$ cat src/rtl/game_scheduler.sv
// game_scheduler: frame-paced game step generator with keyboard-driven IDLE/PLAY/PAUSE/OVER control.
module game_scheduler #(
  parameter int FRAMES_PER_STEP = 8,
  parameter int MIN_FRAMES      = 2,
  parameter int STEPS_PER_LEVEL = 32
) (
  input  logic       clk,
  input  logic       reset,
  input  logic       vs,
  input  logic [9:0] keyboard,
  input  logic       collide,
  output logic       step,
  output logic       stop,
  output logic [1:0] state,
  output logic [2:0] level
);
  localparam int FW = $clog2(FRAMES_PER_STEP + MIN_FRAMES + 1);
  localparam int SW = ($clog2(STEPS_PER_LEVEL) > 5) ? $clog2(STEPS_PER_LEVEL) : 5;
  typedef enum logic [1:0] {IDLE = 2'd0, PLAY = 2'd1, PAUSE = 2'd2, OVER = 2'd3} state_t;
  state_t        state_q, state_d;
  logic [2:0]    vs_q;
  logic [9:0]    kb_q;
  logic [FW-1:0] frm_q, frm_d, period;
  logic [SW-1:0] stp_q, stp_d;
  logic [2:0]    level_q, level_d;
  logic          frame_tick, key_evt, key_ok, k_enter, k_space, k_esc, play, leave, last_step;
  // vs_q[1:0] is the synchronizer, vs_q[2] the edge-detect history
  assign frame_tick = vs_q[1] & ~vs_q[2];
  assign key_evt    = (keyboard != kb_q) & ~keyboard[9];
  assign key_ok     = key_evt & ~keyboard[8];
  assign k_enter    = key_ok & (keyboard[7:0] == 8'h5A);
  assign k_space    = key_ok & (keyboard[7:0] == 8'h29);
  assign k_esc      = key_ok & (keyboard[7:0] == 8'h76);
  assign play       = state_q == PLAY;
  assign leave      = k_esc | collide | k_space;
  assign period     = (FRAMES_PER_STEP - int'(level_q) > MIN_FRAMES) ?
                      FW'(FRAMES_PER_STEP - int'(level_q)) : FW'(MIN_FRAMES);
  assign step       = play & ~leave & frame_tick & (frm_q == period - FW'(1));
  assign last_step  = stp_q == SW'(STEPS_PER_LEVEL - 1);
  assign stop       = ~play;
  assign state      = state_q;
  assign level      = level_q;
  always_comb begin
    state_d = state_q;
    if (k_esc) state_d = IDLE;
    else begin
      case (state_q)
        IDLE:    state_d = k_enter ? PLAY : IDLE;
        PLAY:    state_d = collide ? OVER : (k_space ? PAUSE : PLAY);
        PAUSE:   state_d = k_space ? PLAY : PAUSE;
        OVER:    state_d = k_enter ? IDLE : OVER;
        default: state_d = IDLE;
      endcase
    end
  end
  // Frame ticks are only consumed while staying in PLAY, so nothing is buffered across a pause
  always_comb begin
    frm_d   = frm_q;
    stp_d   = stp_q;
    level_d = level_q;
    if (state_q == IDLE && state_d == PLAY) begin
      frm_d   = '0;
      stp_d   = '0;
      level_d = '0;
    end else if (play && !leave && frame_tick) begin
      frm_d = step ? '0 : frm_q + FW'(1);
      if (step) begin
        stp_d   = last_step ? '0 : stp_q + SW'(1);
        level_d = (last_step && level_q != 3'd7) ? level_q + 3'd1 : level_q;
      end
    end
  end
  always_ff @(posedge clk or negedge reset) begin
    if (!reset) begin
      state_q <= IDLE;
      vs_q    <= '0;
      kb_q    <= '0;
      frm_q   <= '0;
      stp_q   <= '0;
      level_q <= '0;
    end else begin
      state_q <= state_d;
      vs_q    <= {vs_q[1:0], vs};
      kb_q    <= keyboard;
      frm_q   <= frm_d;
      stp_q   <= stp_d;
      level_q <= level_d;
    end
  end
endmodule

$ cat config.mk
export PLATFORM = ihp-sg13g2
export DESIGN_NAME = game_scheduler
export DESIGN_NICKNAME = d
export VERILOG_FILES = /design/src/rtl/game_scheduler.sv
export SDC_FILE = /design/constraint.sdc
export NUM_CORES = 1
export LEC_CHECK = 0
export BUFFER_PORTS_ARGS = -buffer_cell sg13g2_buf_2
export CAP_MARGIN = 40
export CORE_MARGIN = 22
export CORE_UTILIZATION = 61
export DETAILED_ROUTE_END_ITERATION = 6
export PLACE_DENSITY = 0.95
export REMOVE_ABC_BUFFERS = 1
export SLEW_MARGIN = 15
export SYNTH_ARGS = -nofsm -noshare
export SYNTH_HDL_FRONTEND = slang
export SYNTH_SLANG_ARGS = --single-unit
$ cat constraint.sdc
create_clock -name clk -period 1.95 [get_ports clk]
set_input_delay 0 -clock clk [delete_from_list [all_inputs] [get_ports clk]]
set_output_delay 0 -clock clk [all_outputs]
set_load 0.01 [all_outputs]
* Word-level counts from Yosys, hierarchy flattened *
Index checks and enable logic that the tools add are counted.

storage, ports and cells
  bits in registers = 27
  input bits = 14
  output and inout bits = 7
  logic and storage cells = 69

cells by class
  add/subtract/negate cells = 5
  $lt $le $gt $ge = 1
  equality and inequality tests = 11
  multiplexer cells = 19
  bitwise gates (word level) = 16
  reduce and logical (&&, ||, !) cells = 11

operators by type and width
  cell                                                             number
  greater-than comparator 32 x 3 -> 1 bit (second input constant)  1
  2-to-1 mux 5 bit                                                 4
  equality test 8 x 7 -> 1 bit (second input constant)             2
  2-to-1 mux 4 bit                                                 4
  2-to-1 mux 3 bit                                                 4
  2-to-1 mux 2 bit                                                 5
  != test 10 bit                                                   1
  bitwise AND 1 bit                                                9
  equality test 8 x 6 -> 1 bit (second input constant)             1
  case mux 2 bit (4 select lines)                                  1
  nonzero test 2 bit                                               3
  adder 5 x 1 -> 5 bit (second input constant)                     1
  equality test 5 bit (second input constant)                      1
  NOT 1 bit                                                        5
  subtractor 4 x 3 -> 5 bit (first input constant)                 1
  adder 4 x 1 -> 4 bit (second input constant)                     1
  equality test 2 x 1 -> 1 bit (second input constant)             2
  equality test 2 bit (second input constant)                      2
  equality test 4 bit                                              1
  logical AND 1 bit                                                4
  subtractor 4 x 1 -> 4 bit (second input constant)                1
  adder 3 x 1 -> 3 bit (second input constant)                     1
  != test 3 bit (second input constant)                            1
  AND reduction 3 bit                                              1
  5 further kinds                                                  6

* Logic depth before layout (Yosys ltp) *
Gate-level depths: netlist (run 1).

  depth after elaboration = 13
  gate-level depth with buffers = 8
  gate-level depth less buffers = 6

* Worst setup path after synthesis (run 1) *
No wires, ideal clock.

  path kind = register to register
  start point = reg kb_q[8]
  end point = reg level_q[0], in the netlist level[0]
  setup time = 0.138 ns
  arrival time = 1.088 ns
  required time = 1.812 ns
  path slack = 0.723 ns
  cell stages (with the launch flop) = 8
  buffers on the path = 1
  clock period less this slack = 1.227 ns
  cell sequence = dfrbpq_1 xnor2_1 nand4_1 or4_1 buf_4 a21o_2 or3_2 a221oi_1

between the ends
  cells in the longest elaborated chain, start to end = 12
  elaborated cells on any way between the ends = 29
  those cells by class = eq/ne (2); mux (8); bitwise (11); reduce/logical (8)

ends and longest elaborated chain
  what                                                                      RTL line  text
  start: declaration                                                        22        logic [9:0] kb_q;
  start signal: assignment                                                  84        kb_q <= keyboard;
  != test 10 bit *                                                          29        assign key_evt = (keyboard != kb_q) & ~keyboard[9];
  bitwise AND 1 bit *                                                       29
  bitwise AND 1 bit *                                                       30        assign key_ok = key_evt & ~keyboard[8];
  bitwise AND 1 bit, on equally long branches                               32, 33
  2-to-1 mux 2 bit / OR 1 bit (equally long branches) (2 in a row)          49, 35
  case mux 2 bit (4 select lines) / NOT 1 bit (equally long branches)       47, 38
  2-to-1 mux 2 bit / bitwise AND 1 bit (equally long branches)              45, 38
  equality test 2 x 1 -> 1 bit / bitwise AND 1 bit (equally long branches)  61, 38
  logical AND 1 bit / bitwise AND 1 bit (equally long branches)             61, 38
  nonzero test 2 bit (no source line)                                       --
  AND reduction 3 bit (no source line)                                      --
  end signal: assignment                                                    87        level_q <= level_d;
  end: declaration                                                          25        logic [2:0] level_q, level_d;

Every way passes the cells marked *; elsewhere a longest branch is shown, timed or not.
A chain may end at the register's enable or synchronous reset.

* Final worst setup path (run 1) *
  start point = in keyboard[5]
  end point = reg level_q[0], in the netlist level[0]

between the ends
  cells in the longest elaborated chain, start to end = 12
  elaborated cells on any way between the ends = 32
  those cells by class = eq/ne (5); mux (8); bitwise (11); reduce/logical (8)

ends and longest elaborated chain
  what                                                                      RTL line  text
  start: declaration                                                        10        input logic [9:0] keyboard,
  != test 10 bit                                                            29
  bitwise AND 1 bit                                                         29
  bitwise AND 1 bit                                                         30
  bitwise AND 1 bit, on equally long branches                               32, 33
  2-to-1 mux 2 bit / OR 1 bit (equally long branches) (2 in a row)          49, 35
  case mux 2 bit (4 select lines) / NOT 1 bit (equally long branches)       47, 38
  2-to-1 mux 2 bit / bitwise AND 1 bit (equally long branches)              45, 38
  equality test 2 x 1 -> 1 bit / bitwise AND 1 bit (equally long branches)  61, 38
  logical AND 1 bit / bitwise AND 1 bit (equally long branches)             61, 38
  nonzero test 2 bit (no source line)                                       --
  AND reduction 3 bit (no source line)                                      --

Several ways; a longest one is shown, not always the timed one.

==> summary.txt, run 1 <==
Routing
  – Final ANT Viol Nets: 0
  – Via count: between 1,000 and 1,500
  – WL/cell: between 20 and 30 um
  – Drt total wl: 4930 um
  – DRT iter0 DRCs: between 150 and 200
  – # DRC: 0
  – DR pass1 iterations: 4
  – Vias/cell: 6.691

Floorplan
  – Core Region: about 0.0042 mm2
  – Die W: between 100 and 150 um
  – Row cnt: 17
  – Starting Density: 0.6224
  – Tap cell count: 0
  – Io pins: 21
  – Die H: between 100 and 150 um
  – Die Area: 0.01197 mm2

Final layout
  – Share of cells above drive strength 1: 0.1649
  – Cell area after layout: 0.002997 mm2
  – Nets: 203
  – Final Non-Filler Cells: 188
  – Layout overhead on the synthesized area: 14.80%
  – N_diodes: 0

Placed design
  – Pre-CTS setup slack: about 0.47 ns
  – Placed cells: between 150 and 200
  – I/O Buffers: 20
  – DP Area: between 0.002 and 0.003 mm2
  – DP HPWL: 3542 um
  – Final GP Congestion: a little over 0.5

Clocking
  – CTS tree: done
  – Inserted Clock Buffers: 5
  – # hold bufs at CTS: 11
  – Worst-skew pair later-pin latency: 0.21 ns
  – Root buf cell: buf_2
  – CTS H-tree lvls: 2
  – Postcts setup bufs: 0
  – Max Root-Sink Buffers: 2
  – CTS Sinks: 27
  – CTS resizes: 0
  – Clock slew at reported path FFs: 0.07 ns

Critical path
  – Slowest Stage Delay on Critical Path: 0.35 ns
  – Worst reg2reg path endpoint: level[0]
  – Critical Path End Type: flip-flop
  – Worst setup path end: level[0]
  – Setup CP Type: in -> reg
  – Critical Path AT: 1.63 ns
  – Cells traversed along the worst timing path: dlygate4sd3_1 > buf_2 > xnor2_1 > nand4_1 > or4_1 > a21o_2 > buf_1 > or3_2 > a221oi_1
  – R2R Path Start: kb_q[8]
  – Crit path required time: 2.01 ns
  – CP Launch Point: keyboard[5]
  – Startpoint types: input port
  – R2r setup slk: 0.42 ns
  – Slowest CP cell: dlygate4sd3_1
  – Length in cells of the worst reg-to-reg path: 7
  – CP max FO: 8

Pwr
  – Pint: between 0.8 and 0.9 mW
  – P_sw: between 0.1 and 0.15 mW
  – Sw Share: 0.1505
  – Clk network pwr share: 0.167
  – Sequential fraction of design power: 0.767
  – Maximum VDD drop: 2373 uV
  – Pwr/cell area: 322.8 mW/mm2
  – Comb power frac: 0.066
  – Cell leakage power: a little over 90 nW

Logic synthesis
  – Post-synthesis sequential area ratio: 0.5066
  – Leading area contributor after synthesis: dfrbpq_1
  – Syn Area/Cell: 17.52 um2
  – Most common cell in the netlist: dfrbpq_1
  – Mapped Area: 0.002611 mm2
  – Synth warnings: 1
  – Cells after Synth: around 150
  – Post-synth cell types: 29
  – #FFs+latches synth: 27
  – Yosys top cell area share: 0.5066
  – Post-synth top cells: 27 x dfrbpq_1, 13 x nor2_1, 10 x a21oi_1
  – Top_reg_cell synth: dfrbpq_1
  – Ranking of synthesized cells by area: dfrbpq_1 51%, xnor2_1 4.4%, or4_1 3.9%, nor2_1 3.6%, a21oi_1 3.5%

STA
  – Max_slew headroom: 0.8438
  – Fmax: approximately 640 MHz
  – Worst-Margin Slew: 0.3916 ns
  – Setup ws final: 0.3830 ns
  – Final slew viol count: 0
  – RSZ-0062 raised after global routing: no
  – Period minus WS final: around 1.6 ns
  – Period utilization: 0.8036
  – Max-fanout violation count: 0
  – Clk_skew: 0.01324 ns
  – Final Hold Fails: 0
  – Setup TNS: 0 ns
  – Final setup fails: 0

GRT
  – Total Routing Usage GR: 0.05949
  – First-pass GRT wire length: 7804 um
  – Number of global-route vias before repair: 1,264
  – Grt total ovfl: 0
  – Initial antenna violation count: 0
  – Pin count of the biggest net entering global routing: 9

Flow run
  – Maxcap violations: 0

Min path
  – Worst Hold Class: in -> async

Status
  – Outcome: complete, no violations
-- per-stage QoR --
stage	hold WS (ns)	total power, mW	util
2_1_floorplan	0.03223	0.7758	-
3_3_place_gp	0.09281	0.8015	0.6596
3_5_place_dp	0.09470	0.8045	0.6596
4_1_cts	0.02337	0.9676	0.7145
5_1_grt	0.0004194	0.9964	0.7145
6_report	0.02363	0.9676	0.7145
-- registers in the layout (all words and copies together) (netlist names) --
signal / count
state: 2
vs_q: 3
level: 3
stp_q: 5
kb_q: 10
frm_q: 4
-- cell type report --
cell class | count | area (um2)
fill | 200 | 1198
timing repair buffer | 37 | 404.6
inverter | 9 | 48.99
sequential | 27 | 1323
clock inverter | 1 | 5.443
multi-input combinational | 109 | 1170
clock buffer | 5 | 45.36
-- cell usage in the layout (no fill, tap or decap), types with 3 or more instances in the layout --
master | netlist | layout
and2_1 | 4 | 4
inv_1 | 9 | 10
a21oi_1 | 10 | 10
buf_2 | 0 | 25
dlygate4sd3_1 | 0 | 11
o21ai_1 | 8 | 8
xnor2_1 | 8 | 8
nor2_1 | 13 | 13
a221oi_1 | 3 | 3
nand2_1 | 9 | 9
and4_2 | 3 | 3
nand2b_1 | 7 | 7
or4_1 | 7 | 7
nand3b_1 | 3 | 3
or2_1 | 3 | 3
nand3_1 | 5 | 5
mux2_1 | 4 | 4
nor3_1 | 5 | 5
buf_1 | 1 | 6
nand4_1 | 7 | 7
dfrbpq_1 | 27 | 27
-- cell families after synthesis --
group,after synthesis,synth area share
multiplexers,4,0.02780
AO/OA/AOI/OAI,22,0.08478
XOR/XNOR,10,0.05559
AND/OR/NAND/NOR,73,0.2801
buffers and inverters,13,0.04517
flip-flops,27,0.5066
-- how the worst min path moves through the flow --
stage,startpoint,end,slack (ns)
floorplan,keyboard[0],kb_q[0],0.03
global placement,vs,vs_q[0],0.09
detailed placement,vs,vs_q[0],0.09
CTS,reset,stp_q[2],0.02
global route,reset,stp_q[3],0.0004
finish,reset,stp_q[3],0.02
-- power by group through the flow --
stage / Combinational [mW] / Sequential, mW / Clock [mW]
2_1_floorplan: 0.0208 / 0.755 / 0
3_3_place_gp: 0.0462 / 0.755 / 0
3_5_place_dp: 0.0483 / 0.756 / 0
4_1_cts: 0.0624 / 0.742 / 0.163
5_1_grt: 0.0695 / 0.742 / 0.185
6_report: 0.0637 / 0.743 / 0.161
-- per-layer routing --
metal,routed length [um],up-vias,global-route usage
Metal3,1827,68,0.07496
Metal2,2713,563,0.1666
Metal5,0,-,0
Metal1,-,627,-
Metal4,389,0,0.01044
-- critical path: cells and delay by family --
| family | cells | cell delay [ns] |
|---|---|---|
| AO/OA/AOI/OAI | 2 | 0.35 |
| XOR/XNOR | 1 | 0.10 |
| buffers and inverters | 3 | 0.61 |
| AND/OR/NAND/NOR | 3 | 0.57 |
(Power assumes the default switching activity.)
==> run 2, diff against run 1 <==
--- a/config.mk
+++ b/config.mk
@@ -5,12 +5,13 @@
 export SDC_FILE = /design/constraint.sdc
 export NUM_CORES = 1
 export LEC_CHECK = 0
+export ABC_AREA = 1
 export BUFFER_PORTS_ARGS = -buffer_cell sg13g2_buf_2
 export CAP_MARGIN = 40
 export CORE_MARGIN = 22
-export CORE_UTILIZATION = 61
+export CORE_UTILIZATION = 51
 export DETAILED_ROUTE_END_ITERATION = 6
-export PLACE_DENSITY = 0.95
+export PLACE_DENSITY = 0.89
 export REMOVE_ABC_BUFFERS = 1
 export SLEW_MARGIN = 15
 export SYNTH_ARGS = -nofsm -noshare
==> constraint.sdc (replaced) <==
create_clock -name clk -period 1.3 [get_ports clk]
set_input_delay 0 -clock clk [delete_from_list [all_inputs] [get_ports clk]]
set_output_delay 0 -clock clk [all_outputs]
set_load 0.01 [all_outputs]
==> summary.txt, run 2 <==
Logic synthesis
  – Synth warnings: 1
  – Cells after Synth: 166
  – Yosys top cell area share: 0.5185
  – Mapped Area: around 0.0026 mm2
  – Most common cell in the netlist: dfrbpq_1
  – Ranking of synthesized cells by area: dfrbpq_1 52%, nand2_1 7.4%, nor2_1 6.3%, nand3_1 5.3%, xnor2_1 5.1%
  – Top_reg_cell synth: dfrbpq_1
  – Leading area contributor after synthesis: dfrbpq_1
  – Post-synthesis sequential area ratio: 0.5185
  – Post-synth top cells: 27 x dfrbpq_1, 26 x nand2_1, 22 x nor2_1
  – Post-synth cell types: 23
  – Syn Area/Cell: 15.37 um2
  – #FFs+latches synth: 27

Final layout
  – Commonest non-fill, non-tap cell in the layout: dfrbpq_1
  – Fill count: 252
  – Nets: approximately 230
  – Register area: 0.001328 mm2
  – N_diodes: 0
  – Area of the multi-input gates: 0.001119 mm2
  – Max reg flops: 10
  – Layout overhead on the synthesized area: 23.33%
  – Cell area after layout: 0.003146 mm2
  – Share of cells above drive strength 1: 0.2731
  – Largest regs: kb_q: 10 flops, stp_q: 5 flops, frm_q: 4 flops
  – Largest Register: kb_q
  – Commonest non-fill, non-tap cells in the layout: 24 x dfrbpq_1, 23 x nand2_1, 21 x buf_2, 18 x nor2_1, 15 x nand3_1

Clocking
  – CTS tree: done
  – Inserted Clock Buffers: 5
  – CTS H-tree lvls: 2
  – CTS Sinks: 27
  – Worst-skew pair later-pin latency: 0.20 ns
  – Max Root-Sink Buffers: 2
  – Root buf cell: buf_4
  – Clock slew at reported path FFs: 0.05 ns

STA
  – Final slew viol count: 0
  – Final setup fails: 0
  – Fmax: 782.7 MHz
  – Worst-Margin Slew: 0.2182 ns
  – RSZ-0062 raised after global routing: yes
  – Max-fanout violation count: 0
  – Max_slew headroom: 0.9130
  – Period utilization: 0.9828
  – Final Hold Fails: 0
  – Final hold slack: 0.02279 ns
  – Period minus WS final: 1.278 ns
  – Clk_skew: around 0.006 ns

Critical path
  – Slowest CP cell: dlygate4sd3_1
  – Slowest Stage Delay on Critical Path: 0.36 ns
  – Crit path required time: roughly 1.3 ns
  – Critical Path End Type: output pin
  – Critical Path AT: between 1 and 1.5 ns
  – Cells traversed along the worst timing path: dlygate4sd3_1 > buf_2 > a21oi_2 > nand2_1 > nor2_2 > nand3_1 > nand3_1 > nand2_2 > nor3_2 > buf_2 > buf_8
  – CP max FO: 5
  – Startpoint types: input port
  – Setup CP Type: in -> out

GRT
  – Total Routing Usage GR: 0.05316
  – First-pass GRT wire length: between 7000 and 8000 um
  – Pin count of the biggest net entering global routing: 9
  – Grt total ovfl: 0
  – Number of global-route vias before repair: 1,256
  – Initial antenna violation count: 0

Floorplan
  – Tap cell count: 0
  – Starting Density: 0.5314
  – Row cnt: 18
  – Die H: 114.7 um
  – Die Area: between 0.01 and 0.015 mm2
  – Die W: 114.7 um
  – Io pins: 21
  – Core Region: slightly below 0.005 mm2

Placed design
  – DP Area: 0.002820 mm2
  – I/O Buffers: 20
  – Final GP Congestion: between 0.4 and 0.5
  – DP HPWL: about 3400 um

Routing
  – DRT iter0 DRCs: 87
  – Final ANT Viol Nets: 0
  – DR pass1 iterations: 4
  – Drt total wl: 4750 um
  – # DRC: 0
  – WL/cell: 21.99 um
  – Vias/cell: approximately 5.8
  – Via count: approximately 1,200

Pwr
  – Pwr/cell area: 558.5 mW/mm2
  – Cell leakage power: ~120 nW
  – Maximum VDD drop: 4243 uV

Flow run
  – Maxcap violations: 0

Min path
  – Worst Hold Class: in -> async

Status
  – Outcome: complete, no violations
run 2: worst max-delay path, delay by kind of cell:
family	cells	cell delay [ns]
AOI/OAI and AO/OA	1	0.07
and+or+nand+nor	6	0.53
buffers and inverters	4	0.67
run 2: logic make-up after synthesis:
logic type | after synthesis | share of synthesized area
simple gates | 96 | 0.3250
flops | 27 | 0.5185
buf+inv | 21 | 0.05477
compound gates | 12 | 0.04481
xor+xnor | 10 | 0.05690
run 2: path summary, 6_finish.rpt:
| check | startpoint | slack, ns | cells past startpoint | end |
|---|---|---|---|---|
| worst min register to register | vs_q[0] | 0.20 | 0 | vs_q[1] |
| worst min-delay path | reset | 0.02 | 1 | level[0] |
| worst max-delay path | keyboard[8] | 0.02 | 11 | step |
| max in group asynchronous | reset | 0.98 | 2 | vs_q[1] |
| worst max register to register | kb_q[7] | 0.03 | 12 | frm_q[2] |
| min in group clk | collide | 0.14 | 5 | state[1] |
run 2: layout make-up:
type                    instances  area share
clock buffers                   5     0.02307
clock inverters                 1    0.001730
inverters                      20     0.04210
multi-input cells             118      0.3558
flip-flops and latches         27      0.4221
repair buffers                 45      0.1551
run 2: per-stage QoR:
stage | setup TNS, ns | power [mW] | utilization | setup slack [ns] | cells
2_1_floorplan | 0 | 1.347 | - | 0.07634 | 165
3_3_place_gp | 0 | 1.419 | 0.5873 | 0.06258 | 198
3_5_place_dp | 0 | 1.428 | 0.5873 | 0.001157 | 198
4_1_cts | 0 | 1.758 | 0.6432 | 0.01091 | 215
5_1_grt | -0.5962 | 1.829 | 0.6553 | -0.06857 | 216
6_report | 0 | 1.757 | 0.6553 | 0.02240 | 216
run 2: report_power, final:
part	internal, mW	total [mW]	switching [mW]
Sequential	1.19	1.23	0.0370
Combinational	0.107	0.218	0.111
Clock	0.144	0.312	0.167
Total	1.44	1.76	0.315
run 2: per-layer routing:
metal / routed length, um / global-route usage / up-vias
Metal3: 1901 / 0.07240 / 32
Metal1: - / - / 659
Metal4: 89 / 0 / 0
Metal5: 0 / 0 / -
Metal2: 2758 / 0.1508 / 552
run 2: repair_timing:
item | CTS | global route
hold endpoints to repair | 11 | 0
cloned | 0 | 0
gates resized for setup | 4 | 12
hold buffers | 11 | 0
setup buffers | 0 | 1
endpoints found under the setup margin | 5 | 14
pin swaps | 2 | 6
==> run 3, diff against run 2 <==
--- a/config.mk
+++ b/config.mk
@@ -13,6 +13,7 @@
 export DETAILED_ROUTE_END_ITERATION = 6
 export PLACE_DENSITY = 0.89
 export REMOVE_ABC_BUFFERS = 1
+export SETUP_SLACK_MARGIN = 0.15
 export SLEW_MARGIN = 15
 export SYNTH_ARGS = -nofsm -noshare
 export SYNTH_HDL_FRONTEND = slang
==> summary.txt, run 3 (synthesis results as in run 2) <==
Status
  – Outcome: finished, violations left
  – Failing checks: negative setup slack

GRT
  – Pin count of the biggest net entering global routing: 9
  – Total Routing Usage GR: 0.05438
  – Initial antenna violation count: 0
  – Number of global-route vias before repair: 1,261
  – First-pass GRT wire length: 7624 um
  – Grt total ovfl: 0

Clocking
  – Worst-skew pair later-pin latency: 0.20 ns
  – CTS Sinks: 27
  – CTS tree: done
  – Inserted Clock Buffers: 5
  – Clock slew at reported path FFs: 0.05 ns
  – CTS H-tree lvls: 2
  – Root buf cell: buf_4
  – Max Root-Sink Buffers: 2

Final layout
  – N_diodes: 0
  – Area of the multi-input gates: 0.001130 mm2
  – Largest Register: kb_q
  – Final Non-Filler Cells: 220
  – Max reg flops: 10
  – Largest regs: kb_q: 10 flops, stp_q: 5 flops, frm_q: 4 flops
  – Fill count: roughly 260
  – Layout overhead on the synthesized area: 25.04%
  – Register area: 0.001328 mm2
  – Nets: ~240
  – Commonest non-fill, non-tap cell in the layout: dfrbpq_1
  – Share of cells above drive strength 1: 0.2864
  – Commonest non-fill, non-tap cells in the layout: 24 x dfrbpq_1, 23 x buf_2, 22 x nand2_1, 18 x nor2_1, 15 x nand3_1

STA
  – Period minus WS final: 1.305 ns
  – Setup ws final: -0.004877 ns
  – Setup TNS: -0.004877 ns
  – Fmax: about 770 MHz
  – Final hold slack: 0.02823 ns
  – Max-fanout violation count: 0
  – Worst-Margin Slew: 0.2197 ns
  – Final slew viol count: 0
  – Max_slew headroom: 0.9124
  – Clk_skew: 0.006910 ns
  – Final Hold Fails: 0
  – Period utilization: 1.004
  – RSZ-0062 raised after global routing: yes
  – Final setup fails: 1

Critical path
  – Critical Path AT: 1.30 ns
  – Crit path required time: 1.30 ns
  – CP max FO: 5
  – Setup CP Type: reg -> out
  – Critical Path End Type: output pin
  – Startpoint types: flip-flop

Pwr
  – Maximum VDD drop: 4265 uV
  – Cell leakage power: roughly 120 nW
  – Pwr/cell area: 552.7 mW/mm2

Floorplan
  – Starting Density: 0.5314
  – Die Area: 0.01316 mm2
  – Tap cell count: 0
  – Die W: between 100 and 150 um
  – Row cnt: 18
  – Io pins: 21
  – Die H: 114.7 um
  – Core Region: 0.004801 mm2

Routing
  – Vias/cell: ~5.6
  – DR pass1 iterations: 4
  – DRT iter0 DRCs: between 80 and 90
  – # DRC: 0
  – WL/cell: between 20 and 25 um
  – Final ANT Viol Nets: 0
  – Via count: between 1,000 and 1,500
  – Drt total wl: 4743 um

Min path
  – Worst Hold Class: in -> async

Flow run
  – Maxcap violations: 0

Placed design
  – I/O Buffers: 20
  – Placed cells: approximately 200
  – Final GP Congestion: 0.4917
  – Pre-CTS setup slack: ~0.0012 ns
  – DP HPWL: approximately 3400 um
==> run 3: final timing paths <==
check / depth (start not counted) / slack (ns) / end / from
max reg2reg: 10 / 0.01 / level[1] / kb_q[7]
max in group asynchronous: 2 / 0.98 / vs_q[1] / reset
min: 1 / 0.03 / level[0] / reset
max: 9 / -0.005 / step / kb_q[7]
min reg2reg: 0 / 0.20 / vs_q[1] / vs_q[0]
min in group clk: 5 / 0.19 / state[0] / collide
==> run 3: repair_timing <==
action / 4_1_cts / 5_1_grt
hold buffers: 11 / 0
setup endpoints to repair: 14 / 15
resized for setup: 14 / 6
cloned: 0 / 0
setup buffers: 4 / 1
hold endpoints to repair: 11 / 0
pin swaps: 5 / 7
==> run 3: area by class of cell <==
cell class	count	area share
Inverter	20	0.04152
Timing Repair Buffer	49	0.1633
Clock buffer	5	0.02275
Sequential cell	27	0.4164
Multi-Input combinational cell	118	0.3544
Clock inverter	1	0.001706
==> run 3: metrics by stage <==
stage,util,power (mW),instance area (um2)
after global placement,0.5873,1.419,2820
after global routing,0.6644,1.836,3190
final,0.6644,1.763,3190
after CTS,0.6591,1.764,3164
after detailed placement,0.5873,1.428,2820
after floorplan,-,1.347,2542
==> run 3: worst max-delay path: stages, from the launching register on <==
cell and delay, ns:
dfrbpq_2 0.21, buf_1 0.07, o21ai_1 0.08, nor2_1 0.09, nand3_1 0.14, nand3_1 0.09, nand2_2 0.08, nor3_2 0.12
buf_2 0.14, buf_8 0.08
==> run 3: power by group <==
part / switching, mW / internal (mW) / total (mW)
registers: 0.0386 / 1.19 / 1.23
clock network: 0.166 / 0.144 / 0.310
logic: 0.114 / 0.110 / 0.224
==> run 3: metal layers <==
layer,routed length (um),part of all wire,global-route usage
Metal5,0,0,0
Metal4,72,0.015,0
Metal3,1911,0.40,0.07410
Metal2,2760,0.58,0.1542
